$ cat src/rtl/cla_pkg.sv
// Shared types and carry-lookahead helpers for the pipelined 32-bit add/subtract unit.
package cla_pkg;

   localparam int WORD_W  = 32;
   localparam int GROUP_W = 4;
   localparam int HALF_W  = 16;

   typedef logic [WORD_W-1:0] word_t;
   typedef logic [HALF_W-1:0] half_t;

   typedef struct packed {
      logic p;
      logic g;
   } pg_t;

   // Group propagate/generate of a 4-bit slice.
   function automatic pg_t group_pg(input logic [3:0] p, input logic [3:0] g);
      pg_t r;
      r.p = &p;
      r.g = g[3] | (p[3] & g[2]) | (p[3] & p[2] & g[1]) | (p[3] & p[2] & p[1] & g[0]);
      return r;
   endfunction

   // Flattened lookahead carries into positions 0..3 of a 4-wide slice.
   function automatic logic [3:0] carries4(input logic [2:0] p, input logic [2:0] g,
                                           input logic c0);
      logic [3:0] c;
      c[0] = c0;
      c[1] = g[0] | (p[0] & c0);
      c[2] = g[1] | (p[1] & g[0]) | (p[1] & p[0] & c0);
      c[3] = g[2] | (p[2] & g[1]) | (p[2] & p[1] & g[0]) | (p[2] & p[1] & p[0] & c0);
      return c;
   endfunction

endpackage

$ cat src/rtl/cla_block16.sv
// Combinational 16-bit two-level carry-lookahead adder: four 4-bit groups under
// one second-level lookahead unit.
module cla_block16
   import cla_pkg::*;
(
   input  logic [HALF_W-1:0] a,
   input  logic [HALF_W-1:0] b,
   input  logic              cin,
   output logic [HALF_W-1:0] s,
   output logic              c_msb_in,
   output logic              cout
);

   localparam int NGRP = HALF_W / GROUP_W;

   half_t            p;
   half_t            g;
   half_t            c;
   logic [NGRP-1:0]  grp_p;
   logic [NGRP-1:0]  grp_g;
   logic [NGRP-1:0]  grp_c;
   pg_t              blk;

   assign p = a ^ b;
   assign g = a & b;

   always_comb begin
      grp_p = '0;
      grp_g = '0;
      c     = '0;
      for (int i = 0; i < NGRP; i++) begin
         {grp_p[i], grp_g[i]} = group_pg(p[GROUP_W*i +: GROUP_W], g[GROUP_W*i +: GROUP_W]);
      end
      // Second level resolves the carry into each group from group P/G only.
      grp_c = carries4(grp_p[NGRP-2:0], grp_g[NGRP-2:0], cin);
      blk   = group_pg(grp_p, grp_g);
      for (int i = 0; i < NGRP; i++) begin
         c[GROUP_W*i +: GROUP_W] = carries4(p[GROUP_W*i +: GROUP_W-1],
                                            g[GROUP_W*i +: GROUP_W-1], grp_c[i]);
      end
   end

   assign s        = p ^ c;
   assign c_msb_in = c[HALF_W-1];
   assign cout     = blk.g | (blk.p & cin);

endmodule

$ cat src/rtl/cla_addsub_pipe32.sv
// Two-stage pipelined 32-bit add/subtract: low half resolved in stage 1, high half
// plus flags in stage 2, valid/ready handshake on both sides.
module cla_addsub_pipe32
   import cla_pkg::*;
#(
   parameter int WIDTH = 32,
   parameter int GROUP = 4
) (
   input  logic             clk,
   input  logic             rst,
   input  logic             in_valid,
   output logic             in_ready,
   input  logic [WIDTH-1:0] a,
   input  logic [WIDTH-1:0] b,
   input  logic             sub,
   input  logic             cin,
   output logic             out_valid,
   input  logic             out_ready,
   output logic [WIDTH-1:0] sum,
   output logic             cout,
   output logic             ovf,
   output logic             zero
);

   if (WIDTH != WORD_W || GROUP != GROUP_W) begin : g_bad_params
      $error("cla_addsub_pipe32 supports only WIDTH=32, GROUP=4");
   end

   word_t bi;
   logic  c0;
   logic  in_fire;
   logic  s2_adv;
   logic  s1_ready;
   half_t s_lo;
   half_t s_hi;
   logic  c16;
   logic  c15_unused;
   logic  c31;
   logic  c32;

   logic  vld_p1_d,    vld_p1_q;
   half_t sum_lo_p1_d, sum_lo_p1_q;
   half_t a_hi_p1_d,   a_hi_p1_q;
   half_t bi_hi_p1_d,  bi_hi_p1_q;
   logic  c16_p1_d,    c16_p1_q;

   logic  vld_p2_d,    vld_p2_q;
   word_t sum_p2_d,    sum_p2_q;
   logic  cout_p2_d,   cout_p2_q;
   logic  ovf_p2_d,    ovf_p2_q;
   logic  zero_p2_d,   zero_p2_q;

   assign bi = b ^ {WIDTH{sub}};
   assign c0 = sub | cin;

   // ---- stage 1: low half ----
   cla_block16 u_lo (
      .a        (a[HALF_W-1:0]),
      .b        (bi[HALF_W-1:0]),
      .cin      (c0),
      .s        (s_lo),
      .c_msb_in (c15_unused),
      .cout     (c16)
   );

   // ---- stage 2: high half, carry-in taken from the stage 1 register ----
   cla_block16 u_hi (
      .a        (a_hi_p1_q),
      .b        (bi_hi_p1_q),
      .cin      (c16_p1_q),
      .s        (s_hi),
      .c_msb_in (c31),
      .cout     (c32)
   );

   // The out_ready -> in_ready combinational path is intentional: full throughput
   // with a one-deep stage per half.
   always_comb begin
      s2_adv   = vld_p1_q & (~vld_p2_q | out_ready);
      s1_ready = ~vld_p1_q | s2_adv;
      in_fire  = in_valid & s1_ready;

      vld_p1_d    = in_fire ? 1'b1 : (s2_adv ? 1'b0 : vld_p1_q);
      sum_lo_p1_d = in_fire ? s_lo : sum_lo_p1_q;
      a_hi_p1_d   = in_fire ? a[WIDTH-1:HALF_W] : a_hi_p1_q;
      bi_hi_p1_d  = in_fire ? bi[WIDTH-1:HALF_W] : bi_hi_p1_q;
      c16_p1_d    = in_fire ? c16 : c16_p1_q;

      vld_p2_d  = s2_adv ? 1'b1 : ((vld_p2_q & out_ready) ? 1'b0 : vld_p2_q);
      sum_p2_d  = s2_adv ? {s_hi, sum_lo_p1_q} : sum_p2_q;
      cout_p2_d = s2_adv ? c32 : cout_p2_q;
      ovf_p2_d  = s2_adv ? (c31 ^ c32) : ovf_p2_q;
      zero_p2_d = s2_adv ? ~|{s_hi, sum_lo_p1_q} : zero_p2_q;
   end

   always_ff @(posedge clk or posedge rst) begin
      if (rst) begin
         vld_p1_q  <= 1'b0;
         vld_p2_q  <= 1'b0;
         sum_p2_q  <= '0;
         cout_p2_q <= 1'b0;
         ovf_p2_q  <= 1'b0;
         zero_p2_q <= 1'b0;
      end else begin
         vld_p1_q  <= vld_p1_d;
         vld_p2_q  <= vld_p2_d;
         sum_p2_q  <= sum_p2_d;
         cout_p2_q <= cout_p2_d;
         ovf_p2_q  <= ovf_p2_d;
         zero_p2_q <= zero_p2_d;
      end
   end

   always_ff @(posedge clk) begin
      sum_lo_p1_q <= sum_lo_p1_d;
      a_hi_p1_q   <= a_hi_p1_d;
      bi_hi_p1_q  <= bi_hi_p1_d;
      c16_p1_q    <= c16_p1_d;
   end

   assign in_ready  = s1_ready;
   assign out_valid = vld_p2_q;
   assign sum       = sum_p2_q;
   assign cout      = cout_p2_q;
   assign ovf       = ovf_p2_q;
   assign zero      = zero_p2_q;

endmodule

$ cat config.mk
export PLATFORM = ihp-sg13g2
export DESIGN_NAME = cla_addsub_pipe32
export DESIGN_NICKNAME = d
export VERILOG_FILES = /design/src/rtl/cla_pkg.sv /design/src/rtl/cla_block16.sv /design/src/rtl/cla_addsub_pipe32.sv
export SDC_FILE = /design/constraint.sdc
export NUM_CORES = 1
export LEC_CHECK = 0
export ABC_AREA = 1
export BUFFER_PORTS_ARGS = -buffer_cell sg13g2_buf_2
export CAP_MARGIN = 20
export CORE_MARGIN = 20
export CORE_UTILIZATION = 55
export DETAILED_ROUTE_END_ITERATION = 8
export GPL_TIMING_DRIVEN = 1
export PLACE_DENSITY = 0.81
export SYNTH_ARGS = -nofsm -noshare
export SYNTH_HDL_FRONTEND = slang
export SYNTH_SLANG_ARGS = --single-unit
$ cat constraint.sdc
create_clock -name clk -period 2.63 [get_ports clk]
set_input_delay 0.1315 -clock clk [delete_from_list [all_inputs] [get_ports clk]]
set_output_delay 0.1315 -clock clk [all_outputs]
set_load 0.05 [all_outputs]
## Word-level counts from Yosys, hierarchy flattened

Index checks and enable logic that the tools add are counted.

- Muxes and demuxes: 4
- Reductions and logical operators: 14
- Bitwise gates (word level): 250

Operators by type and width:

| operator | number |
|---|---|
| $and 1x1->1 | 145 |
| $or 1x1->1 | 95 |
| $xor 16x16->16 | 4 |
| $and 16x16->16 | 2 |
| $reduce_and 16->1 | 2 |
| $reduce_and 4->1 | 8 |
| $reduce_or 32->1 | 1 |
| $xor 32x32->32 | 1 |
| $mux 1 | 4 |
| $reduce_bool 2->1 | 2 |
| $not 1->1 | 2 |
| $logic_not 1->1 | 1 |
| $xor 1x1->1 | 1 |

- Register bits after elaboration: 86
- Output and inout port bits: 37
- Logic and storage cells: 278
- Input port bits: 70

## Logic depth before layout (Yosys ltp)

Gate-level depths: netlist of the first run.

- Word-level depth: 14
- Mapped depth: 29
- Gate-level depth less buffers: 28

## Cells and area by module

Synthesis of the first run repeated with hierarchy kept, for this count alone.

- Cell total of the unflattened synthesis: 482
- Area, all modules: 8783.5 µm²

Modules (own cells, without submodules):

| module | times used | area an instance (µm²) | cells an instance | sequential area each (µm²) |
|---|---|---|---|---|
| cla_addsub_pipe32 | 1 | 6892.9 | 296 | 4213.0 |
| cla_block16 | 2 | 945.3 | 93 | 0.0 |

## Worst setup path before layout of the first run

OpenSTA, ideal clock, no wires.

- Kind: input to register
- Start: input sub
- End: register c16_p1_q
- Stages: 28
- Setup time: 0.118 ns
- Data arrival time: 1.786 ns
- Path buffers: 1
- Slack: 0.726 ns
- Required time: 2.512 ns
- Cells stage by stage: buf_8 -> xnor2_1 -> xor2_1 -> o21ai_1 -> nand2_2 -> nand3_1 -> nand3_1 -> nand2_2 -> nand2_2 -> nand2_2 -> nand2_2 -> nand3_1 -> nand3_1 -> nand2_2 -> nand2_2 -> nand2_2 -> nand2_2 -> nand2_2 -> nand2_2 -> nand2_2 -> nand2_2 -> nand2_2 -> nand2_2 -> nand2_2 -> nand2_2 -> nand2_2 -> nand2_2 -> nand2_2

- Longest elaborated chain between the ends: 11
- Elaborated cells between the ends (all ways): 50
- Those cells by class: bitwise: 46; reduce/logical: 4

RTL lines:

| element | line | text |
|---|---|---|
| start, declared | cla_addsub_pipe32.sv:15 | `input logic sub,` |
| $xor 32x32->32 | cla_addsub_pipe32.sv:53 | `assign bi = b ^ {WIDTH{sub}};` |
| $xor 16x16->16 / $and 16x16->16 (equally long branches) | cla_block16.sv:24, cla_block16.sv:25 |  |
| $and 1x1->1 | cla_pkg.sv:20 | `r.g = g[3] \| (p[3] & g[2]) \| (p[3] & p[2] & g[1]) \| (p[3] & p[2] & p[1] & g[0]);` |
| $or 1x1->1 / $and 1x1->1 (equally long branches) (2 in series) | cla_pkg.sv:20 |  |
| $or 1x1->1 | cla_pkg.sv:20 |  |
| $and 1x1->1 | cla_pkg.sv:20 |  |
| $or 1x1->1 (3 in series) | cla_pkg.sv:20 |  |
| $or 1x1->1 * | cla_block16.sv:45 | `assign cout = blk.g \| (blk.p & cin);` |
| end signal, assigned | cla_addsub_pipe32.sv:118 | `c16_p1_q <= c16_p1_d;` |
| end, declared | cla_addsub_pipe32.sv:45 | `logic c16_p1_d, c16_p1_q;` |

Every way passes the cells marked *; elsewhere a longest branch is shown, timed or not.
A chain may end at the register's enable or synchronous reset.

## Worst setup path in the final report of the first run

- Start: register a_hi_p1_q[0]
- End: register zero_p2_q (netlist: zero)

- Longest elaborated chain between the ends: 11
- Elaborated cells between the ends (all ways): 50
- Those cells by class: bitwise: 47; reduce/logical: 3

RTL lines:

| element | line | text |
|---|---|---|
| start, declared | cla_addsub_pipe32.sv:43 | `half_t a_hi_p1_d, a_hi_p1_q;` |
| start signal, assigned | cla_addsub_pipe32.sv:116 | `a_hi_p1_q <= a_hi_p1_d;` |
| $and 16x16->16 | cla_block16.sv:25 | `assign g = a & b;` |
| $and 1x1->1 | cla_pkg.sv:20 |  |
| $or 1x1->1 | cla_pkg.sv:20 |  |
| $and 1x1->1 (on tied branches) | cla_pkg.sv:30, cla_pkg.sv:31 |  |
| $or 1x1->1 (on tied branches) (2 in series) | cla_pkg.sv:30, cla_pkg.sv:31 |  |
| $and 1x1->1 (on tied branches) | cla_pkg.sv:29, cla_pkg.sv:30, cla_pkg.sv:31 |  |
| $or 1x1->1 (on tied branches) | cla_pkg.sv:29, cla_pkg.sv:30, cla_pkg.sv:31 |  |
| $xor 16x16->16 * | cla_block16.sv:43 | `assign s = p ^ c;` |
| $reduce_or 32->1 * | cla_addsub_pipe32.sv:93 | `zero_p2_d = s2_adv ? ~\|{s_hi, sum_lo_p1_q} : zero_p2_q;` |
| $logic_not 1->1 * | cla_addsub_pipe32.sv:93 |  |
| end signal, assigned | cla_addsub_pipe32.sv:110 | `zero_p2_q <= zero_p2_d;` |
| end, declared | cla_addsub_pipe32.sv:51 | `logic zero_p2_d, zero_p2_q;` |

Marks and branches as above.

==> reports/results.ini, run 1 <==
[clock_tree]
clk_pin_slew_ns = 0.04
cts_resized = 0
clk_latency_ns = 0.33
cts-root-buf = buf_4
cts_tree = built
clockBufferDepth = 2
htree_num_levels = 4
cts_buffers = 17
clock-sinks = 86

[sta]
hold_slack_ns = 0.0114
slew_violations = 0
setup_viol_count_final = 0
drv_fanout = 1
tightest_slew_ns = 0.276
final.setup_skew_ns = 0.00358
period_share = 0.829
timing.slew.headroom = 0.890
max_freq_mhz = 459
tns_ns = 0
layout_min_cycle_time_ns = 2.18
final_hold_viol_count = 0
rsz0062_at_grt = false

[worst_setup_path]
ff2ff_setup_slack_ns = 0.45
cp_data_arrival_time_ns = 2.40
crit_end = zero
worstPathRequired_ns = 2.85
max_stage_delay_ns = 0.20
cp_max_fo = 3
worstSetupPathType = register to register
critPathLaunch = a_hi_p1_q[0]
r2r_start = a_hi_p1_q[0]
cpMaxStageDelayCell = dfrbpq_1
worstSetupEndpointType = register
r2r_cells = 28
r2r_end = zero
start_kind = register
worst_path_most_repeated_cell = nand2_2

[yosys]
yosys.area_share.simple = 0.190
ys_warn_count = 1
synth_xor_area_frac = 0.133
synthMuxAreaShare = 0.0841
synth_comb_area_leader = simple AND/OR/NAND/NOR gates
synth_compound_area_frac = 0.0571
avgSynthCellArea_sq_um = 17.2
syn-cell-area_sq_um = 8420
ys_ff_latch = 86
ys_types = 26
synthCells = 488
ys_seq_area_frac = 0.501

[floorplanning]
die_area_sq_um = 26800
die_x_um = 164
num_io_pins = 107
start_util = 0.564
fp-row-count = 32
core-area_sq_um = 14900
die_y_um = 164
n_tap_cell = 0

[routing]
wl_per_cell_um = 21.2
viasPerCell = 5.10
first_pass_iters = 4
vias = 3582
drc = 0
ant_nets = 0
drt-initial-drc-count = 136
routed_wl_um = 14900

[finish]
multiInputGateArea_sq_um = 3900
seqCellArea_sq_um = 4210
syn_to_final_growth_pct = 26.2
final_util = 0.712
antennaDiodeCount = 0
final_layout_size_suffix_gt1_frac = 0.224
fillers = 700
stdcell_count = 702
final_nets = 764

[placed_design]
hpwl_um = 11900
io_buffer_count = 106
dp.cells = 650
gp_congestion = 0.518

[power_and_ir_drop]
power.density_nw_per_um2 = 436
p_total_mw = 4.63
leakagePower_nw = 342
vdd.ir_drop.worst_uv = 8310

[worst_hold_path]
min_path_type = input pin to register
min_from = b[24]

[global_routing]
grt_max_degree = 17
grt_usage = 0.0777
grt_pass1_vias = 3818
grt-ovfl-total = 0
antenna_found_initial = 0
grt_pass1_wl_um = 23600

[flow_run]
drv_cap = 0

[status]
status = finished, violations left
violations = max-fanout violations

area by class of cell:
| cell class | instances | share of cell area |
|---|---|---|
| tie cells | 49 | 0.0335 |
| clock buffers | 17 | 0.0369 |
| clock inverters | 10 | 0.00513 |
| multi-input cells | 357 | 0.368 |
| repair buffers | 157 | 0.147 |
| flip-flops and latches | 86 | 0.397 |
| inverters | 26 | 0.0133 |
synthesized netlist by cell type:
library cell   n  share of area
a21o_1         1         0.0015
a21oi_1       23          0.025
a21oi_2        1         0.0017
buf_1         15          0.013
buf_2          2         0.0022
buf_8          1         0.0028
dfrbpq_1      86           0.50
inv_1         26          0.017
mux2_1        39          0.084
nand2_1       85          0.073
nand2_2       32          0.041
nand2b_1       7         0.0075
nand3_1       18          0.019
nand3b_1       1         0.0015
nand4_1        2         0.0026
nor2_1        26          0.022
nor2_2         1         0.0013
nor2b_1        5         0.0054
nor3_1         2         0.0022
nor4_1         3         0.0039
o21ai_1       27          0.029
or2_1          5         0.0054
or4_1          2         0.0034
tiehi          1        0.00086
xnor2_1       33          0.057
xor2_1        44          0.076
worst max-delay path, delay by kind of cell, from the launching register on:
kind,cells,cell delay (ns)
AOI/OAI and AO/OA,2,0.21
DFF,1,0.20
and+or+nand+nor,26,1.64
layer usage:
layer / track usage / routed length, um / share of wire / vias to the layer above
Metal5: 0 / 0 / 0 / -
Metal4: 0 / 356 / 0.024 / 0
Metal3: 0.107 / 5520 / 0.37 / 55
Metal2: 0.218 / 9020 / 0.61 / 1511
Metal1: - / - / - / 2016
sequential cells by signal, indices dropped and copies added (netlist names):
| register | count |
|---|---|
| sum | 32 |
| sum_lo_p1_q | 16 |
| bi_hi_p1_q | 16 |
| out_valid | 1 |
| cout | 1 |
| ovf | 1 |
| c16_p1_q | 1 |
| zero | 1 |
| vld_p1_q | 1 |
| a_hi_p1_q | 16 |
cells in the final DEF, fill, tap and decap left out:
| master | instances |
|---|---|
| buf_2 | 106 |
| dfrbpq_1 | 86 |
| nand2_1 | 85 |
| tiehi | 49 |
| xor2_1 | 44 |
| mux2_1 | 39 |
| inv_1 | 36 |
| xnor2_1 | 33 |
| nand2_2 | 32 |
| o21ai_1 | 27 |
| nor2_1 | 26 |
| buf_1 | 26 |
| dlygate4sd3_1 | 25 |
| a21oi_1 | 23 |
| nand3_1 | 18 |
| buf_8 | 16 |
| nand2b_1 | 7 |
| nor2b_1 | 5 |
| or2_1 | 5 |
| nor4_1 | 3 |
| nand4_1 | 2 |
| or4_1 | 2 |
| nor3_1 | 2 |
| nor2_2 | 1 |
| nand3b_1 | 1 |
| a21oi_2 | 1 |
| a21o_1 | 1 |
| buf_4 | 1 |
metrics by stage:
| stage | setup slack (ns) | instance area (sq um) |
|---|---|---|
| after detailed placement | 0.440 | 9760 |
| after CTS | 0.437 | 10600 |
| after global placement | 0.527 | 9760 |
| after floorplan | 0.726 | 8760 |
| final | 0.449 | 10600 |
| after global routing | 0.141 | 10600 |
kinds of logic after synthesis:
| group | Yosys count |
|---|---|
| xor+xnor | 77 |
| flops | 86 |
| compound gates | 52 |
| other cells | 1 |
| mux | 39 |
| buf+inv | 44 |
| simple gates | 189 |
report_power, final:
group          internal [mW]  switching, mW  total, mW
sequential              2.28          0.157       2.44
combinational          0.532          0.870       1.40
clock                  0.470          0.325      0.795
total                   3.28           1.35       4.63
how the worst min path moves through the flow:
| stage | endpoint | cells after the start |
|---|---|---|
| CTS | bi_hi_p1_q[8] | 3 |
| global route | bi_hi_p1_q[8] | 3 |
| floorplan | a_hi_p1_q[1] | 2 |
| finish | bi_hi_p1_q[8] | 3 |
| global placement | sum[1] | 2 |
| detailed placement | sum[1] | 2 |
what timing repair did:
action                    CTS  global route
setup buffers               0             0
hold endpoints to repair   24             1
hold buffers               24             1
Power figures use the tool's default switching activity.
==> run 2, diff against run 1 <==
--- a/config.mk
+++ b/config.mk
@@ -9,10 +9,10 @@
 export BUFFER_PORTS_ARGS = -buffer_cell sg13g2_buf_2
 export CAP_MARGIN = 20
 export CORE_MARGIN = 20
-export CORE_UTILIZATION = 55
+export CORE_UTILIZATION = 50
 export DETAILED_ROUTE_END_ITERATION = 8
 export GPL_TIMING_DRIVEN = 1
-export PLACE_DENSITY = 0.81
+export PLACE_DENSITY = 0.78
 export SYNTH_ARGS = -nofsm -noshare
 export SYNTH_HDL_FRONTEND = slang
 export SYNTH_SLANG_ARGS = --single-unit
==> constraint.sdc (replaced) <==
create_clock -name clk -period 1.75 [get_ports clk]
set_input_delay 0.0875 -clock clk [delete_from_list [all_inputs] [get_ports clk]]
set_output_delay 0.0875 -clock clk [all_outputs]
set_load 0.05 [all_outputs]
==> run 2 against run 1 <==
Against the previous run:
- critical path type unchanged
- register-to-register slack lost 0.76 ns
- critical path depth shrank 7
- critical endpoint unchanged
- hold slack gained 0.0072 ns
- global-route usage grew 0.33 points
- combinational power grew 71%
- die area grew 7.5%
- via count grew 12%
- the run ends with max-fanout violations, negative setup slack unresolved
- sequential power grew 50%
- setup slack lost 0.76 ns
- largest power group unchanged
- clock skew grew 0.0021 ns
- clock power grew 60%
==> reports/results.ini, run 2 (synthesis results as in run 1) <==
[finish]
final_layout_size_suffix_gt1_frac = 0.212  ; -0.0116
final_util = 0.720  ; +0.00882
largest_reg_flops = 32  ; unchanged
mostFrequentLayoutCell = buf_1
final_nets = 873  ; +14%
final_cell_mix = buf_1 (129), buf_2 (108), dfrbpq_1 (83)
syn_to_final_growth_pct = 37.9
antennaDiodeCount = 0  ; unchanged

[power_and_ir_drop]
power.density_nw_per_um2 = 630  ; +44%
p_total_mw = 7.31  ; +58%
leakagePower_nw = 368  ; +7.5%
vdd.ir_drop.worst_uv = 10000  ; +21%

[worst_setup_path]
worstSetupEndpointType = register
cp_data_arrival_time_ns = 2.28  ; -0.12 ns
r2r_end = zero
worstPathRequired_ns = 1.97  ; -0.88 ns
start_kind = register
ff2ff_setup_slack_ns = -0.31  ; -0.76 ns
cp_max_fo = 3  ; unchanged
worstSetupPathType = register to register
r2r_cells = 21  ; -25%
r2r_start = a_hi_p1_q[0]

[clock_tree]
cts_buffers = 17  ; unchanged
clockBufferDepth = 2  ; unchanged
htree_num_levels = 4  ; unchanged
clk_latency_ns = 0.34  ; about the same
clock-sinks = 86  ; unchanged
cts-root-buf = buf_4
clk_pin_slew_ns = 0.03  ; about the same
cts_tree = built

[sta]
setup_viol_count_final = 9  ; +9
final.setup_skew_ns = 0.00567  ; +0.00208 ns
tns_ns = -1.81  ; -1.81 ns
max_freq_mhz = 486  ; +6.0%
drv_fanout = 1  ; unchanged
tightest_slew_ns = 0.272  ; -0.00439 ns
slew_violations = 0  ; unchanged
rsz0062_at_grt = true
setup_ws_ns = -0.308  ; -0.757 ns
timing.slew.headroom = 0.892  ; +0.00175
final_hold_viol_count = 0  ; unchanged
period_share = 1.18  ; +0.347
layout_min_cycle_time_ns = 2.06  ; -0.123 ns

[floorplanning]
n_tap_cell = 0  ; unchanged
fp-row-count = 33  ; +3.1%
die_x_um = 170  ; +3.7%
num_io_pins = 107  ; unchanged
start_util = 0.522  ; -0.0415
core-area_sq_um = 16100  ; +7.9%
die_area_sq_um = 28800  ; +7.5%
die_y_um = 170  ; +3.7%

[global_routing]
grt-ovfl-total = 0  ; unchanged
grt_pass1_wl_um = 26600  ; +13%
grt_pass1_vias = 4162  ; +9.0%
grt_usage = 0.0810  ; +0.00328
antenna_found_initial = 0  ; unchanged
grt_max_degree = 17  ; unchanged

[worst_hold_path]
holdPathEnd = c16_p1_q
min_from = a[15]
whs_path_depth = 5  ; +2
min_path_type = input pin to register

[routing]
wl_metal4_um = 382  ; +7.3%
drt-initial-drc-count = 172  ; +26%
first_pass_iters = 4  ; unchanged
drc = 0  ; unchanged
ant_nets = 0  ; unchanged
viasPerCell = 4.94  ; -3.2%
vias = 4029  ; +12%
routed_wl_um = 17000  ; +14%
route.layer.metal2.wl_um = 10200  ; +13%
wl_per_cell_um = 20.8  ; -2.2%
metal3WireLength_um = 6330  ; +15%

[status]
status = finished, violations left
violations = max-fanout violations, negative setup slack

[placed_design]
gp_congestion = 0.521  ; +0.62%
hpwl_um = 13200  ; +11%
io_buffer_count = 106  ; unchanged
dpl_worst_slack_ns = -0.257  ; -0.696 ns

[flow_run]
drv_cap = 0  ; unchanged

[run 2: cell types whose count changed in the layout (fill, tap and decap cells not counted), sizes merged]
cell	before	now
dlygate4sd3	25	33
buf	149	255
[run 2: how the worst max path moves through the flow]
stage / depth (start not counted) / end / startpoint
floorplan: 28 / zero / a_hi_p1_q[0]
global placement: 25 / zero / c16_p1_q
detailed placement: 28 / sum_lo_p1_q[15] / sub
CTS: 28 / zero / c16_p1_q
global route: 28 / zero / a_hi_p1_q[0]
finish: 21 / zero / a_hi_p1_q[0]
[run 2: repair_timing]
action                                 CTS  global route
setup endpoints to repair                7            14
resized for setup                        3             7
setup buffers                            9            10
pin swaps                                3            12
endpoints found under the hold margin   33             0
hold buffers                            33             0
[run 2: critical path: stages (launching register included)]
cell	delay (ns)
dfrbpq_2	0.19
nor2_2	0.04
o21ai_1	0.11
nand2_1	0.07
o21ai_1	0.07
nand2_2	0.08
nand3_1	0.06
nand3_1	0.11
nand2_2	0.07
buf_1	0.07
buf_1	0.07
buf_1	0.07
buf_1	0.07
xor2_1	0.09
or4_1	0.25
nor3_2	0.09
nand2b_1	0.08
nor3_1	0.11
nand2b_1	0.08
nor2_1	0.07
nand2_1	0.06
nand2_1	0.03
[run 2: per-stage QoR]
stage / instance area, sq um / instances / hold WS [ns]
2_1_floorplan: 8800 / 536 / 0.202
3_3_place_gp: 10400 / 733 / 0.269
3_5_place_dp: 10400 / 733 / 0.279
4_1_cts: 11500 / 807 / 0.00520
5_1_grt: 11600 / 816 / 0.0109
6_report: 11600 / 816 / 0.0186
[run 2: routing by layer]
layer | vias to the layer above | part of all wire | track usage
Metal3 | 72 | 0.37 | 0.109
Metal5 | - | 0 | 0
Metal1 | 2241 | - | -
Metal4 | 0 | 0.023 | 0
Metal2 | 1716 | 0.60 | 0.231
[run 2: where the power goes]
part           total [mW]  switching, mW  internal (mW)
clock                1.27          0.528          0.738
combinational        2.39           1.42          0.972
sequential           3.65          0.225           3.43
total                7.31           2.17           5.14
[run 2: final cells by class]
type	instances	area (sq um)
Timing Repair Buffer	266	2460
Clock inverter	10	54.4
Multi-Input combinational cell	357	3940
Sequential cell	86	4220
Inverter	26	143
Tie cell	49	356
Fill cell	732	4500
Clock buffer	22	428
==> run 3, diff against run 2 <==
--- a/config.mk
+++ b/config.mk
@@ -8,11 +8,13 @@
 export ABC_AREA = 1
 export BUFFER_PORTS_ARGS = -buffer_cell sg13g2_buf_2
 export CAP_MARGIN = 20
+export CELL_PAD_IN_SITES_DETAIL_PLACEMENT = 0
+export CELL_PAD_IN_SITES_GLOBAL_PLACEMENT = 1
 export CORE_MARGIN = 20
-export CORE_UTILIZATION = 50
+export CORE_UTILIZATION = 40
 export DETAILED_ROUTE_END_ITERATION = 8
 export GPL_TIMING_DRIVEN = 1
-export PLACE_DENSITY = 0.78
+export PLACE_DENSITY_LB_ADDON = 0.1
 export SYNTH_ARGS = -nofsm -noshare
 export SYNTH_HDL_FRONTEND = slang
 export SYNTH_SLANG_ARGS = --single-unit
==> run 3 against run 2 <==
Against the previous run:
- the flow still finishes with violations (max-fanout violations, negative setup slack)
- critical path depth is 7 higher
- utilization decreased by 12 points
- register-to-register slack better by 0.02 ns
- routed wire length fell by 3.5%
- design area increased by 4.2%
- critical endpoint unchanged
==> reports/results.ini, run 3 (synthesis results as in run 1) <==
[routing]
routed_wl_um = 16400  ; -3.5%
viasPerCell = 4.65  ; -5.7%
vias = 3886  ; -3.5%
first_pass_iters = 4  ; unchanged
wl_per_cell_um = 19.6  ; -5.7%
ant_nets = 0  ; unchanged
drc = 0  ; unchanged
drt-initial-drc-count = 151  ; -12%

[sta]
period_share = 1.16  ; -0.0129
rsz0062_at_grt = true
tns_ns = -1.66  ; +0.148 ns
final.setup_skew_ns = 0.0109  ; +0.00528 ns
tightest_slew_ns = 0.313  ; +0.0415 ns
setup_viol_count_final = 8  ; -1
slew_violations = 0  ; unchanged
layout_min_cycle_time_ns = 2.04  ; -0.0225 ns
final_hold_viol_count = 0  ; unchanged
max_freq_mhz = 491  ; +1.1%
setup_ws_ns = -0.285  ; +0.0225 ns
timing.slew.headroom = 0.875  ; -0.0165
drv_fanout = 1  ; unchanged

[global_routing]
grt_max_degree = 17  ; unchanged
grt_pass1_vias = 4178  ; +0.38%
antenna_found_initial = 0  ; unchanged
grt_usage = 0.0657  ; -0.0154
grt-ovfl-total = 0  ; unchanged
grt_pass1_wl_um = 25400  ; -4.4%

[finish]
final_nets = 892  ; +2.2%
largest_reg_flops = 32  ; unchanged
syn_to_final_growth_pct = 43.7
fillers = 1099  ; +50%
mostFrequentLayoutCell = buf_1
final_layout_size_suffix_gt1_frac = 0.213  ; +0.00116
multiInputGateArea_sq_um = 3950  ; +0.18%
seqCellArea_sq_um = 4220  ; unchanged
antennaDiodeCount = 0  ; unchanged
final_cell_mix = buf_1 (149), buf_2 (109), dfrbpq_1 (83)

[power_and_ir_drop]
power.density_nw_per_um2 = 669  ; +6.3%
vdd.ir_drop.worst_uv = 7420  ; -26%
leakagePower_nw = 588  ; +60%
p_total_mw = 8.09  ; +11%

[worst_setup_path]
start_kind = register
worstSetupEndpointType = register
worstSetupPathType = register to register
cpMaxStageDelayCell = dfrbpq_2
worstPathRequired_ns = 1.93  ; -0.04 ns
cp_data_arrival_time_ns = 2.22  ; -0.06 ns
max_stage_delay_ns = 0.19  ; -0.06 ns
worst_path_most_repeated_cell = nand2_2
cp_max_fo = 3  ; unchanged

[clock_tree]
clock-sinks = 86  ; unchanged
htree_num_levels = 4  ; unchanged
cts_buffers = 17  ; unchanged
clockBufferDepth = 2  ; unchanged
clk_pin_slew_ns = 0.03  ; about the same
cts_tree = built
clk_latency_ns = 0.30  ; -0.04 ns
cts-root-buf = buf_8

[placed_design]
gp_congestion = 0.509  ; -2.3%
hpwl_um = 13200  ; +0.43%
io_buffer_count = 106  ; unchanged

[floorplanning]
core-area_sq_um = 20200  ; +25%
n_tap_cell = 0  ; unchanged
die_area_sq_um = 34200  ; +19%
num_io_pins = 107  ; unchanged
start_util = 0.416  ; -0.106
die_y_um = 185  ; +9.0%
fp-row-count = 37  ; +12%
die_x_um = 185  ; +9.0%

[worst_hold_path]
min_path_type = input pin to register

[status]
violations = max-fanout violations, negative setup slack
status = finished, violations left

[flow_run]
drv_cap = 0  ; unchanged

[run 3: changes by cell type in the layout (fill, tap and decap cells not counted), moves of 5 or more]
cell           change
buf_1             +20
dlygate4sd3_1      -5
buf_8             -14
buf_16            +16
[run 3: layout make-up]
| type | instances | area share |
|---|---|---|
| tie | 49 | 0.0294 |
| timing repair buffer | 285 | 0.214 |
| clock buffer | 22 | 0.0650 |
| sequential | 86 | 0.349 |
| multi-input combinational | 357 | 0.326 |
| inverter | 26 | 0.0119 |
| clock inverter | 10 | 0.00450 |
[run 3: report_power, final]
group          internal [mW]  switching [mW]
clock                   1.42           0.638
sequential              3.43           0.221
combinational          0.993            1.39
total                   5.84            2.25
[run 3: metrics by stage]
step / cells / util / area, sq um / hold WS (ns) / setup slack, ns
global placement: 758 / 0.524 / 10600 / 0.270 / -0.237
CTS: 827 / 0.593 / 12000 / 0.00120 / -0.286
floorplan: 536 / - / 8800 / 0.202 / -0.113
detailed placement: 758 / 0.524 / 10600 / 0.269 / -0.267
global route: 835 / 0.598 / 12100 / 0.00980 / -0.484
finish: 835 / 0.598 / 12100 / 0.00851 / -0.285
[run 3: worst paths after layout]
| path | start | endpoint | slack [ns] | cells after the start |
|---|---|---|---|---|
| max | a_hi_p1_q[0] | zero | -0.29 | 28 |
| min | b[16] | bi_hi_p1_q[0] | 0.009 | 3 |
| max reg2reg | a_hi_p1_q[0] | zero | -0.29 | 28 |
| min reg2reg | sum[3] | sum[3] | 0.29 | 2 |
| max in group asynchronous | rst | sum[1] | 1.12 | 4 |
| min in group asynchronous | rst | sum[13] | 0.09 | 2 |
[run 3: layer usage]
| layer | part of all wire | vias up | track usage | wire length (um) |
|---|---|---|---|---|
| Metal4 | 0.0072 | 0 | 0 | 118 |
| Metal5 | 0 | - | 0 | 0 |
| Metal1 | - | 2284 | - | - |
| Metal2 | 0.58 | 1577 | 0.170 | 9430 |
| Metal3 | 0.42 | 25 | 0.101 | 6800 |
[run 3: critical path: cells and delay by family, from the launching register on]
kind / cells / cell delay [ns]
DFF: 1 / 0.19
AOI/OAI and AO/OA: 2 / 0.18
and+or+nand+nor: 26 / 1.57
[run 3: repair_timing]
| item | 4_1_cts | 5_1_grt |
|---|---|---|
| gates resized for setup | 6 | 6 |
| gates cloned | 0 | 0 |
| setup buffers | 9 | 10 |
| setup endpoints to repair | 8 | 14 |
| hold buffers | 28 | 0 |
| endpoints found under the hold margin | 28 | 0 |
| pin swaps | 2 | 11 |
